**src/rtl/pll_rst_seq.sv**
```systemverilog
// PLL reset sequencer: pulses PLL RESET, qualifies LOCK, then releases sys_rst; retries on timeout.
// Define PLL_RST_SEQ_LOSS_CNT_EN to build the saturating lock-loss counter (otherwise it reads 0).
module pll_rst_seq #(
  parameter int unsigned PLL_RST_CYCLES = 16,
  parameter int unsigned LOCK_TIMEOUT   = 65536,
  parameter int unsigned STABLE_CYCLES  = 1024,
  parameter int unsigned MAX_RETRY      = 7
) (
  input  logic       clk,
  input  logic       rst,
  input  logic       pll_lock_async,
  input  logic       relock_req,
  output logic       pll_reset,
  output logic       sys_rst,
  output logic       ready,
  output logic       fail,
  output logic [7:0] retry_cnt,
  output logic [7:0] lock_loss_cnt
);

  typedef enum logic [2:0] {
    ST_PLLRST   = 3'd0,
    ST_WAITLOCK = 3'd1,
    ST_STABLE   = 3'd2,
    ST_RUN      = 3'd3,
    ST_FAIL     = 3'd4
  } state_t;

  localparam logic [19:0] RST_LAST  = 20'(PLL_RST_CYCLES - 1);
  localparam logic [19:0] TMO_LAST  = 20'(LOCK_TIMEOUT - 1);
  localparam logic [19:0] STB_LAST  = 20'(STABLE_CYCLES - 1);
  localparam logic [7:0]  RETRY_MAX = 8'(MAX_RETRY);

  state_t      state_q, state_d;
  logic [19:0] cnt_q, cnt_d;
  logic [7:0]  retry_q, retry_d;
  logic [7:0]  retry_inc;
  logic        lock_meta_q, lock_s_q;
  logic        pll_reset_q, sys_rst_q, ready_q, fail_q;

  assign retry_inc = retry_q + 8'd1;

  always_comb begin
    state_d = state_q;
    retry_d = retry_q;
    case (state_q)
      ST_PLLRST: begin
        if (cnt_q == RST_LAST) state_d = ST_WAITLOCK;
      end
      ST_WAITLOCK: begin
        if (relock_req) begin
          state_d = ST_PLLRST;
          retry_d = 8'd0;
        end else if (lock_s_q) begin
          state_d = ST_STABLE;
        end else if (cnt_q == TMO_LAST) begin
          retry_d = retry_inc;
          state_d = (retry_inc == RETRY_MAX) ? ST_FAIL : ST_PLLRST;
        end
      end
      ST_STABLE: begin
        // A lock glitch only restarts qualification; it is neither a retry nor a loss.
        if (relock_req) begin
          state_d = ST_PLLRST;
          retry_d = 8'd0;
        end else if (!lock_s_q) begin
          state_d = ST_WAITLOCK;
        end else if (cnt_q == STB_LAST) begin
          state_d = ST_RUN;
          retry_d = 8'd0;
        end
      end
      ST_RUN: begin
        if (!lock_s_q || relock_req) state_d = ST_PLLRST;
      end
      ST_FAIL: begin
        if (relock_req) begin
          state_d = ST_PLLRST;
          retry_d = 8'd0;
        end
      end
      default: state_d = ST_PLLRST;
    endcase
    cnt_d = (state_d != state_q) ? 20'd0 : cnt_q + 20'd1;
  end

  // Outputs decode the next state so they switch on the same edge as the state register.
  always_ff @(posedge clk or posedge rst) begin
    if (rst) begin
      state_q     <= ST_PLLRST;
      cnt_q       <= 20'd0;
      retry_q     <= 8'd0;
      lock_meta_q <= 1'b0;
      lock_s_q    <= 1'b0;
      pll_reset_q <= 1'b1;
      sys_rst_q   <= 1'b1;
      ready_q     <= 1'b0;
      fail_q      <= 1'b0;
    end else begin
      state_q     <= state_d;
      cnt_q       <= cnt_d;
      retry_q     <= retry_d;
      lock_meta_q <= pll_lock_async;
      lock_s_q    <= lock_meta_q;
      pll_reset_q <= (state_d == ST_PLLRST);
      sys_rst_q   <= (state_d != ST_RUN);
      ready_q     <= (state_d == ST_RUN);
      fail_q      <= (state_d == ST_FAIL);
    end
  end

`ifdef PLL_RST_SEQ_LOSS_CNT_EN
  logic [7:0] loss_q, loss_d;
  logic       loss_hit;

  assign loss_hit = (state_q == ST_RUN) && !lock_s_q;

  always_comb begin
    loss_d = loss_q;
    if (loss_hit && (loss_q != 8'hFF)) loss_d = loss_q + 8'd1;
  end

  always_ff @(posedge clk or posedge rst) begin
    if (rst) loss_q <= 8'd0;
    else     loss_q <= loss_d;
  end

  assign lock_loss_cnt = loss_q;
`else
  assign lock_loss_cnt = 8'd0;
`endif

  assign pll_reset = pll_reset_q;
  assign sys_rst   = sys_rst_q;
  assign ready     = ready_q;
  assign fail      = fail_q;
  assign retry_cnt = retry_q;

endmodule

```
**config.mk**
```make
export PLATFORM = asap7
export DESIGN_NAME = pll_rst_seq
export DESIGN_NICKNAME = d
export VERILOG_FILES = /design/src/rtl/pll_rst_seq.sv
export SDC_FILE = /design/constraint.sdc
export NUM_CORES = 1
export LEC_CHECK = 0
export BUFFER_PORTS_ARGS = -buffer_cell BUFx2_ASAP7_75t_R
export CORE_ASPECT_RATIO = 0.6
export CORE_MARGIN = 1
export CORE_UTILIZATION = 55
export CORNER = TC
export CTS_BUF_LIST = BUFx16f_ASAP7_75t_R
export DETAILED_ROUTE_END_ITERATION = 7
export PLACE_DENSITY = 0.76
export SLEW_MARGIN = 0
export SYNTH_ARGS = -nofsm -noshare
export SYNTH_HDL_FRONTEND = slang
export SYNTH_SLANG_ARGS = --single-unit
```
**constraint.sdc**
```tcl
# times in ps, capacitances in fF
create_clock -name clk -period 510 [get_ports clk]
set_input_delay 51 -clock clk [delete_from_list [all_inputs] [get_ports clk]]
set_output_delay 51 -clock clk [all_outputs]
set_load 2 [all_outputs]
```
* Word-level counts from Yosys, hierarchy flattened *
Cells that the tools add are included.

storage, ports and cells
  register bits after elaboration = 37
  output and inout bits = 20

operators by class
  add/subtract/negate cells = 2
  eq/ne operators = 17
  reduce and logical (&&, ||, !) cells = 6
  multiplexer cells = 20

operator list
  kind                   number
  $mux 8                 7
  $mux 3                 10
  $pmux 8 s3             1
  $add 20x1->20 const B  1
  $eq 20x10->1 const B   1
  $eq 20x16->1 const B   1
  $eq 20x4->1 const B    1
  $mux 20                1
  $pmux 3 s5             1
  $ne 3x3->1 const B     4
  $eq 3x2->1 const B     3
  $add 8x1->8 const B    1
  $eq 8x3->1 const B     1
  $eq 3x3->1 const B     2
  $logic_not 3->1        2
  $reduce_and 6->1       1
  $eq 3x1->1 const B     1
  $ne 3x2->1 const B     1
  $ne 3x3->1             1
  $reduce_bool 3->1      1
  $ne 2x2->1 const B     1
  $logic_not 1->1        1
  $logic_or 1x1->1       1

* Longest topological paths before layout *
Gate-level depths: netlist of the first run.

  depth in word-level cells = 9
  gate-level depth with buffers = 10
  gate-level depth less buffers = 6

* Worst setup path after synthesis of the first run *
No wires, ideal clock.

  path type = register to register
  from = reg cnt_q[0]
  to = reg cnt_q[11]
  clock period less this slack = 380.4 ps
  path slack = 129.6 ps
  data required time = 488.2 ps
  cell stages (with the launch flop) = 11
  data arrival time = 358.6 ps
  buffers on the path = 4
  path through = DFFASRHQNx1 -> OR4x1 -> BUFx6f -> OR4x1 -> BUFx6f -> OA31x2 -> OR4x1 -> BUFx6f -> XNOR2x1 -> BUFx6f -> AND4x2

between the ends
  cells in the longest elaborated chain, start to end = 7
  elaborated cells between the ends (all ways) = 14

RTL lines
  what                                                 RTL line  RTL
  from (decl)                                          35        logic [19:0] cnt_q, cnt_d;
  from (signal assigned)                               101       cnt_q <= cnt_d;
  $eq 20x10->1 / $eq 20x16->1 (equally long branches)  68, 56
  $mux 3 (on tied branches)                            68, 56
  $mux 3 (on tied branches)                            66, 54
  $mux 3 (on tied branches)                            63, 51
  $pmux 3 s5 *                                         46        case (state_q)
  net state_d[0]                                       34        state_t state_q, state_d;
  $ne 3x3->1 *                                         84        cnt_d = (state_d != state_q) ? 20'd0 : cnt_q + 20'd1;
  $mux 20 *                                            84
  net cnt_d[11]                                        35

The timed path passes the listed nets; every way through them passes the cells marked *.
A chain may end at the register's enable or synchronous reset.

* Worst setup path in the final report of the first run *
  from = reg cnt_q[0]
  to = reg cnt_q[18]

between the ends
  cells in the longest elaborated chain, start to end = 7
  elaborated cells between the ends (all ways) = 14

RTL lines
  what                                                 RTL line
  $eq 20x10->1 / $eq 20x16->1 (equally long branches)  68, 56
  $mux 3 (on tied branches)                            68, 56
  $mux 3 (on tied branches)                            66, 54
  $mux 3 (on tied branches)                            63, 51
  $pmux 3 s5                                           46
  $ne 3x3->1                                           84
  $mux 20 *                                            84
  net cnt_d[18]                                        35

Marks and branches as above.

==> qor.csv, run 1 <==
stage,metric,value,unit
setup_path,CP startpoint,cnt_q[0],
sta,Setup TNS,0,ps
synthesis,mapped cell area,31.3,um^2
drt,Highest Signal Layer,M5,
drt,DR vias,2060,
finish,share of cells above drive strength 1,0.277,
setup_path,Startpoint Class,flip-flop,
clock_tree,hold buffer count at cts,0,
floorplanning,Initial Utilization,0.571,
sta,highest clock rate,2410,MHz
drt,WL final,524,um
drt,via/cell ratio,6.82,
synthesis,ranking of synthesized cells by area,"DFFASRHQNx1 (44%), AND4x2 (4.5%), OAI21x1 (4.5%)",
drt,# DRC,0,
setup_path,Reg2Reg Depth,6,
synthesis,Post-synth top flop,DFFASRHQNx1,
clock_tree,Skew-Pair Late Insertion Delay,40,ps
global_route,largest net degree at the start of global routing,23,
pwr,pwr dens,7250,nW/um^2
synthesis,register area share after synthesis,0.436,
min_path,HP Class,in -> reg,
clock_tree,total CTS buffers,5,
floorplanning,core area,54.8,um^2
sta,final hold vios,0,
synthesis,post-synth top area cell,DFFASRHQNx1,
place,GP Congestion,0.542,
setup_path,Worst R2R Start,cnt_q[0],
synthesis,post-synthesis cell type count,34,
synthesis,Yosys reg bits,36,
clock_tree,CTS tree,done,
clock_tree,H-tree Lvls,2,
sta,worst setup margin,94.3,ps
synthesis,Ys Warns,1,
place,DP Wirelength,400,um
pwr,Max VDD drop,0.00377,V
global_route,gr usage total,0.0755,
sta,Slew Limit Fails,0,
finish,"Area growth, synth to finish",12.9,%
finish,Nets,263,
drt,Starting DRT DRC Count,42,
clock_tree,post-CTS sizing,0,
global_route,grt ovf,0,
finish,"Design Area, Final",35.3,um^2
sta,Hold WS,13.1,ps
status,status,completed,
sta,slew of the pin with the lowest slew margin,190,ps
setup_path,most numerous cell on the critical path,OR4x1,
setup_path,critical path's slowest cell,DFFASRHQNx1,
setup_path,"Data required, critical path",531,ps
drt,wire length per cell,1.74,um
setup_path,"setup slack, reg-to-reg",94,ps
drt,M2 Routed Length,223,um
synthesis,synthesized instance count,214,
setup_path,CP bufs+invs,0,
clock_tree,Post-CTS Setup Inserts,0,
sta,worst rel slew slack,0.405,
sta,Setup Skew,2.99,ps
setup_path,crit-path leading delay family,simple AND/OR/NAND/NOR gates,
setup_path,CP Depth,6,
global_route,first-pass GRT wire length,876,um
sta,Final setup viols,0,
floorplanning,Die Footprint,92.0,um^2
floorplanning,die width,11.7,um
setup_path,crit-path cells,"OR4x1, OR4x1, OA31x2, OR4x1, XNOR2x1, AND4x2",
synthesis,Mean Syn Cell Area,0.146,um^2
drt,iteration count of the initial detailed-routing pass,3,
flow_run,max-cap violations,0,
clock_tree,clock sinks,36,
pwr,leak pwr,27.1,nW
setup_path,last element of the critical path,cnt_q[18],
sta,period utilization,0.815,
floorplanning,height of the die,7.84,um
setup_path,CP max stage delay,75,ps
drt,M4 wire len,57,um
synthesis,"count leader, synth",DFFASRHQNx1,
synthesis,post-synthesis async set-or-reset flop share,1.00,
drt,M3 wire len,227,um
floorplanning,number of placement rows,21,
clock_tree,"Clk pin slew, worst setup/hold paths",10,ps
setup_path,CP max FO,20,
clock_tree,clk buf depth,2,
setup_path,CP Capture Type,flip-flop,
clock_tree,Clock Tree Root,BUFx16f,
setup_path,RR Endpoint,cnt_q[18],
pwr,Final Power,256,uW
place,Placed Area,33.5,um^2
place,pre-CTS WS,93.0,ps
setup_path,Worst EP arrival,437,ps
drt,ANT nets after route,0,
synthesis,Synth top cells by count,"DFFASRHQNx1 (36), INVx1 (26), BUFx2 (13)",
sta,RSZ-0062 raised after global routing,false,
place,Port Buffers,15,
setup_path,Setup CP Type,reg -> reg,
finish,n_diodes,0,
finish,fillcell total,305,
global_route,vias in the first global route,1866,
sta,final period demand of the worst path,416,ps
synthesis,share of the synthesized area in the top cell type,0.436,
floorplanning,I/O pins,24,
[layout make-up]
class | count | area [um^2] | share of cell area
tie cells | 44 | 1.92 | 0.0545
clock inverters | 3 | 0.146 | 0.00413
clock buffers | 5 | 1.60 | 0.0454
flip-flops and latches | 36 | 13.6 | 0.387
well taps | 42 | 1.22 | 0.0347
multi-input cells | 128 | 14.3 | 0.404
repair buffers | 18 | 1.36 | 0.0384
inverters | 26 | 1.14 | 0.0322
[through the flow]
step / utilization / std cells
5_1_grt: 0.644 / 302
2_1_floorplan: - / 256
3_3_place_gp: 0.612 / 294
4_1_cts: 0.644 / 302
3_5_place_dp: 0.612 / 294
6_report: 0.644 / 302
[worst min path at each step]
stage,startpoint,endpoint,slack [ps],cells after the start
after floorplan,pll_lock_async,lock_meta_q,41,0
after global placement,lock_meta_q,lock_s_q,47,1
after detailed placement,lock_meta_q,lock_s_q,47,1
after CTS,pll_lock_async,lock_meta_q,13,1
after global routing,pll_lock_async,lock_meta_q,12,1
final,pll_lock_async,lock_meta_q,13,1
[cells by family after synthesis]
| kind of cell | synth area share |
|---|---|
| flip-flops | 0.436 |
| AND/OR/NAND/NOR | 0.275 |
| buffers and inverters | 0.105 |
| XOR/XNOR | 0.0620 |
| other | 0.00280 |
| AO/OA/AOI/OAI | 0.119 |
[per-layer routing]
layer	GRT usage	vias to the layer above
M1	-	778
M2	0.196	1136
M3	0.127	128
M4	0.0280	18
M5	0.0241	0
M6	0	0
M7	0	-
[state kept, by name, summed over array words and instances (netlist names)]
register	flops
cnt_q	20
ready	1
lock_meta_q	1
lock_s_q	1
fail	1
state_q	2
sys_rst	1
pll_reset	1
retry_cnt	8
[power breakdown]
| group | internal [mW] | switching, mW |
|---|---|---|
| clock | 0.0687 | 0.0341 |
| sequential | 0.0729 | 0.0151 |
| combinational | 0.0307 | 0.0344 |
| total | 0.172 | 0.0837 |
[layout by cell type, fill, tap and decap left out, drive strengths merged]
master     instances
NOR2               6
XOR2               7
OR4               11
OR3                8
TIEHI             36
AOI221             1
OR5                1
AND3              11
NAND3              2
AO21               6
AOI21              4
XNOR2              5
AND4              22
BUF               23
INV               29
OA21               1
DFFASRHQN         36
TIELO              8
AO32               4
OR2                4
AND2               6
NAND2             11
AND5               3
OA31               2
OAI21             12
OA211              1
[worst register-to-register path: stages, from the launching register on]
cell and delay [ps]:
DFFASRHQNx1 75, OR4x1 67, OR4x1 51, OA31x2 26, OR4x1 48, XNOR2x1 70
AND4x2 60
No activity file was read; power rests on OpenSTA's default activity.
==> run 2, diff against run 1 <==
--- a/config.mk
+++ b/config.mk
@@ -8,7 +8,7 @@
 export BUFFER_PORTS_ARGS = -buffer_cell BUFx2_ASAP7_75t_R
 export CORE_ASPECT_RATIO = 0.6
 export CORE_MARGIN = 1
-export CORE_UTILIZATION = 55
+export CORE_UTILIZATION = 53
 export CORNER = TC
 export CTS_BUF_LIST = BUFx16f_ASAP7_75t_R
 export DETAILED_ROUTE_END_ITERATION = 7
==> constraint.sdc (replaced) <==
# times in ps, capacitances in fF
create_clock -name clk -period 360 [get_ports clk]
set_input_delay 36 -clock clk [delete_from_list [all_inputs] [get_ports clk]]
set_output_delay 36 -clock clk [all_outputs]
set_load 2 [all_outputs]
==> run 2 against run 1 <==
Non-clock buffer count increased by 30. Global-route usage is 0.35 points higher. Clock skew shrank 0.39 ps. Routed wire length up 9.0%. Sequential share of layout area down 2.9 points. Largest cell class unchanged. Cell count rose by 9.9%. Design area grew 8.2%.
==> qor.csv, run 2 (same netlist as run 1, synthesis figures left out) <==
stage,metric,value,unit
floorplanning,Initial Utilization,0.558,
sta,worst setup margin,7.50,ps
status,status,completed,
finish,Nets,293,
floorplanning,Die Footprint,94.7,um^2
drt,M4 wire len,60,um
setup_path,critical path's slowest cell,DFFASRHQNx1,
global_route,gr usage total,0.0791,
sta,Final setup viols,0,
setup_path,crit-path cells,"OR4x2, OR4x1, BUFx3, OR4x1, OR2x2, XOR2x2, AND3x2",
finish,final design utilization,0.681,
setup_path,Startpoint Class,flip-flop,
global_route,largest net degree at the start of global routing,21,
sta,slew of the pin with the lowest slew margin,174,ps
floorplanning,core area,56.0,um^2
finish,"Design Area, Final",38.2,um^2
place,pre-CTS WS,-0.187,ps
drt,ANT nets after route,0,
finish,share of cells above drive strength 1,0.359,
sta,RSZ-0062 raised after global routing,true,
sta,final hold vios,0,
pwr,pwr dens,10200,nW/um^2
clock_tree,clock sinks,36,
finish,Final Non-Filler Cells,332,
pwr,leak pwr,32.8,nW
global_route,grt ovf,0,
finish,most frequent cells in the layout,"DFFASRHQNx1 (36), TIEHIx1 (36), BUFx3 (30), INVx1 (28), BUFx2 (16)",
drt,iteration count of the initial detailed-routing pass,3,
sta,final period demand of the worst path,352,ps
setup_path,Worst EP arrival,373,ps
setup_path,CP bufs+invs,1,
drt,DR vias,2195,
finish,fillcell total,282,
finish,max reg flops,20,
place,GP Congestion,0.543,
clock_tree,total CTS buffers,5,
sta,worst rel slew slack,0.455,
floorplanning,height of the die,7.95,um
finish,"Area growth, synth to finish",22.1,%
clock_tree,CTS tree,done,
setup_path,CP Capture Type,flip-flop,
finish,Top reg by flops,cnt_q,
drt,via/cell ratio,6.61,
place,Port Buffers,15,
sta,Hold WS,15.7,ps
sta,Setup TNS,0,ps
clock_tree,"Clk pin slew, worst setup/hold paths",10,ps
floorplanning,die width,11.9,um
sta,Slew Limit Fails,0,
drt,wire length per cell,1.72,um
sta,highest clock rate,2840,MHz
flow_run,max-cap violations,0,
drt,WL final,571,um
pwr,Final Power,388,uW
floorplanning,number of placement rows,21,
min_path,HP Class,in -> reg,
setup_path,"Data required, critical path",381,ps
sta,period utilization,0.979,
drt,M2 Routed Length,253,um
global_route,vias in the first global route,1973,
drt,M3 wire len,244,um
setup_path,most numerous cell on the critical path,OR4x1,
drt,# DRC,0,
sta,Setup Skew,2.60,ps
global_route,first-pass GRT wire length,936,um
floorplanning,I/O pins,24,
setup_path,Setup CP Type,reg -> reg,
place,Placed Area,35.9,um^2
setup_path,crit-path leading delay family,simple AND/OR/NAND/NOR gates,
clock_tree,clk buf depth,2,
clock_tree,Skew-Pair Late Insertion Delay,40,ps
place,placed instance count,318,
setup_path,CP max stage delay,60,ps
clock_tree,H-tree Lvls,2,
drt,Starting DRT DRC Count,64,
place,DP Wirelength,426,um
pwr,Max VDD drop,0.00545,V
clock_tree,Clock Tree Root,BUFx16f,
finish,n_diodes,0,
setup_path,CP max FO,7,
==> run 2: cell types whose count changed in the layout (fill, tap and decap cells not counted), sizes merged <==
cell and delta:
BUF +30
==> run 2: worst paths after layout <==
check | startpoint | end | slack (ps) | cells after the start
setup / recovery | cnt_q[7] | cnt_q[19] | 8 | 7
hold / removal | pll_lock_async | lock_meta_q | 16 | 2
setup reg to reg | cnt_q[7] | cnt_q[19] | 8 | 7
hold reg to reg | lock_meta_q | lock_s_q | 47 | 1
max in group asynchronous | rst | cnt_q[12] | 219 | 3
min in group asynchronous | rst | cnt_q[13] | 35 | 2
==> run 2: per-layer routing <==
layer  vias up  track usage  share of wire
M1         837            -              -
M2        1205        0.213           0.44
M3         137        0.134           0.43
M4          16       0.0263           0.11
M5           0       0.0175          0.021
M6           0            0              0
M7           -            0              0
==> run 2: where the power goes <==
part	switching (mW)	internal, mW
Clock	0.0478	0.0974
Sequential	0.0106	0.103
Combinational	0.0658	0.0630
==> run 2: repair_timing <==
item	in CTS	in global routing
cloned	0	0
hold buffers	1	0
resized for setup	0	1
setup buffers	1	4
pin swaps	1	2
setup endpoints to repair	1	6
endpoints found under the hold margin	1	0
==> run 2: final cells by class <==
cell class / instances / area (um^2) / share of cell area
sequential: 36 / 13.6 / 0.357
clock inverter: 3 / 0.146 / 0.00382
multi-input combinational: 128 / 14.4 / 0.378
timing repair buffer: 48 / 4.05 / 0.106
tie: 44 / 1.92 / 0.0504
clock buffer: 5 / 1.60 / 0.0420
tap: 42 / 1.22 / 0.0321
inverter: 26 / 1.14 / 0.0298
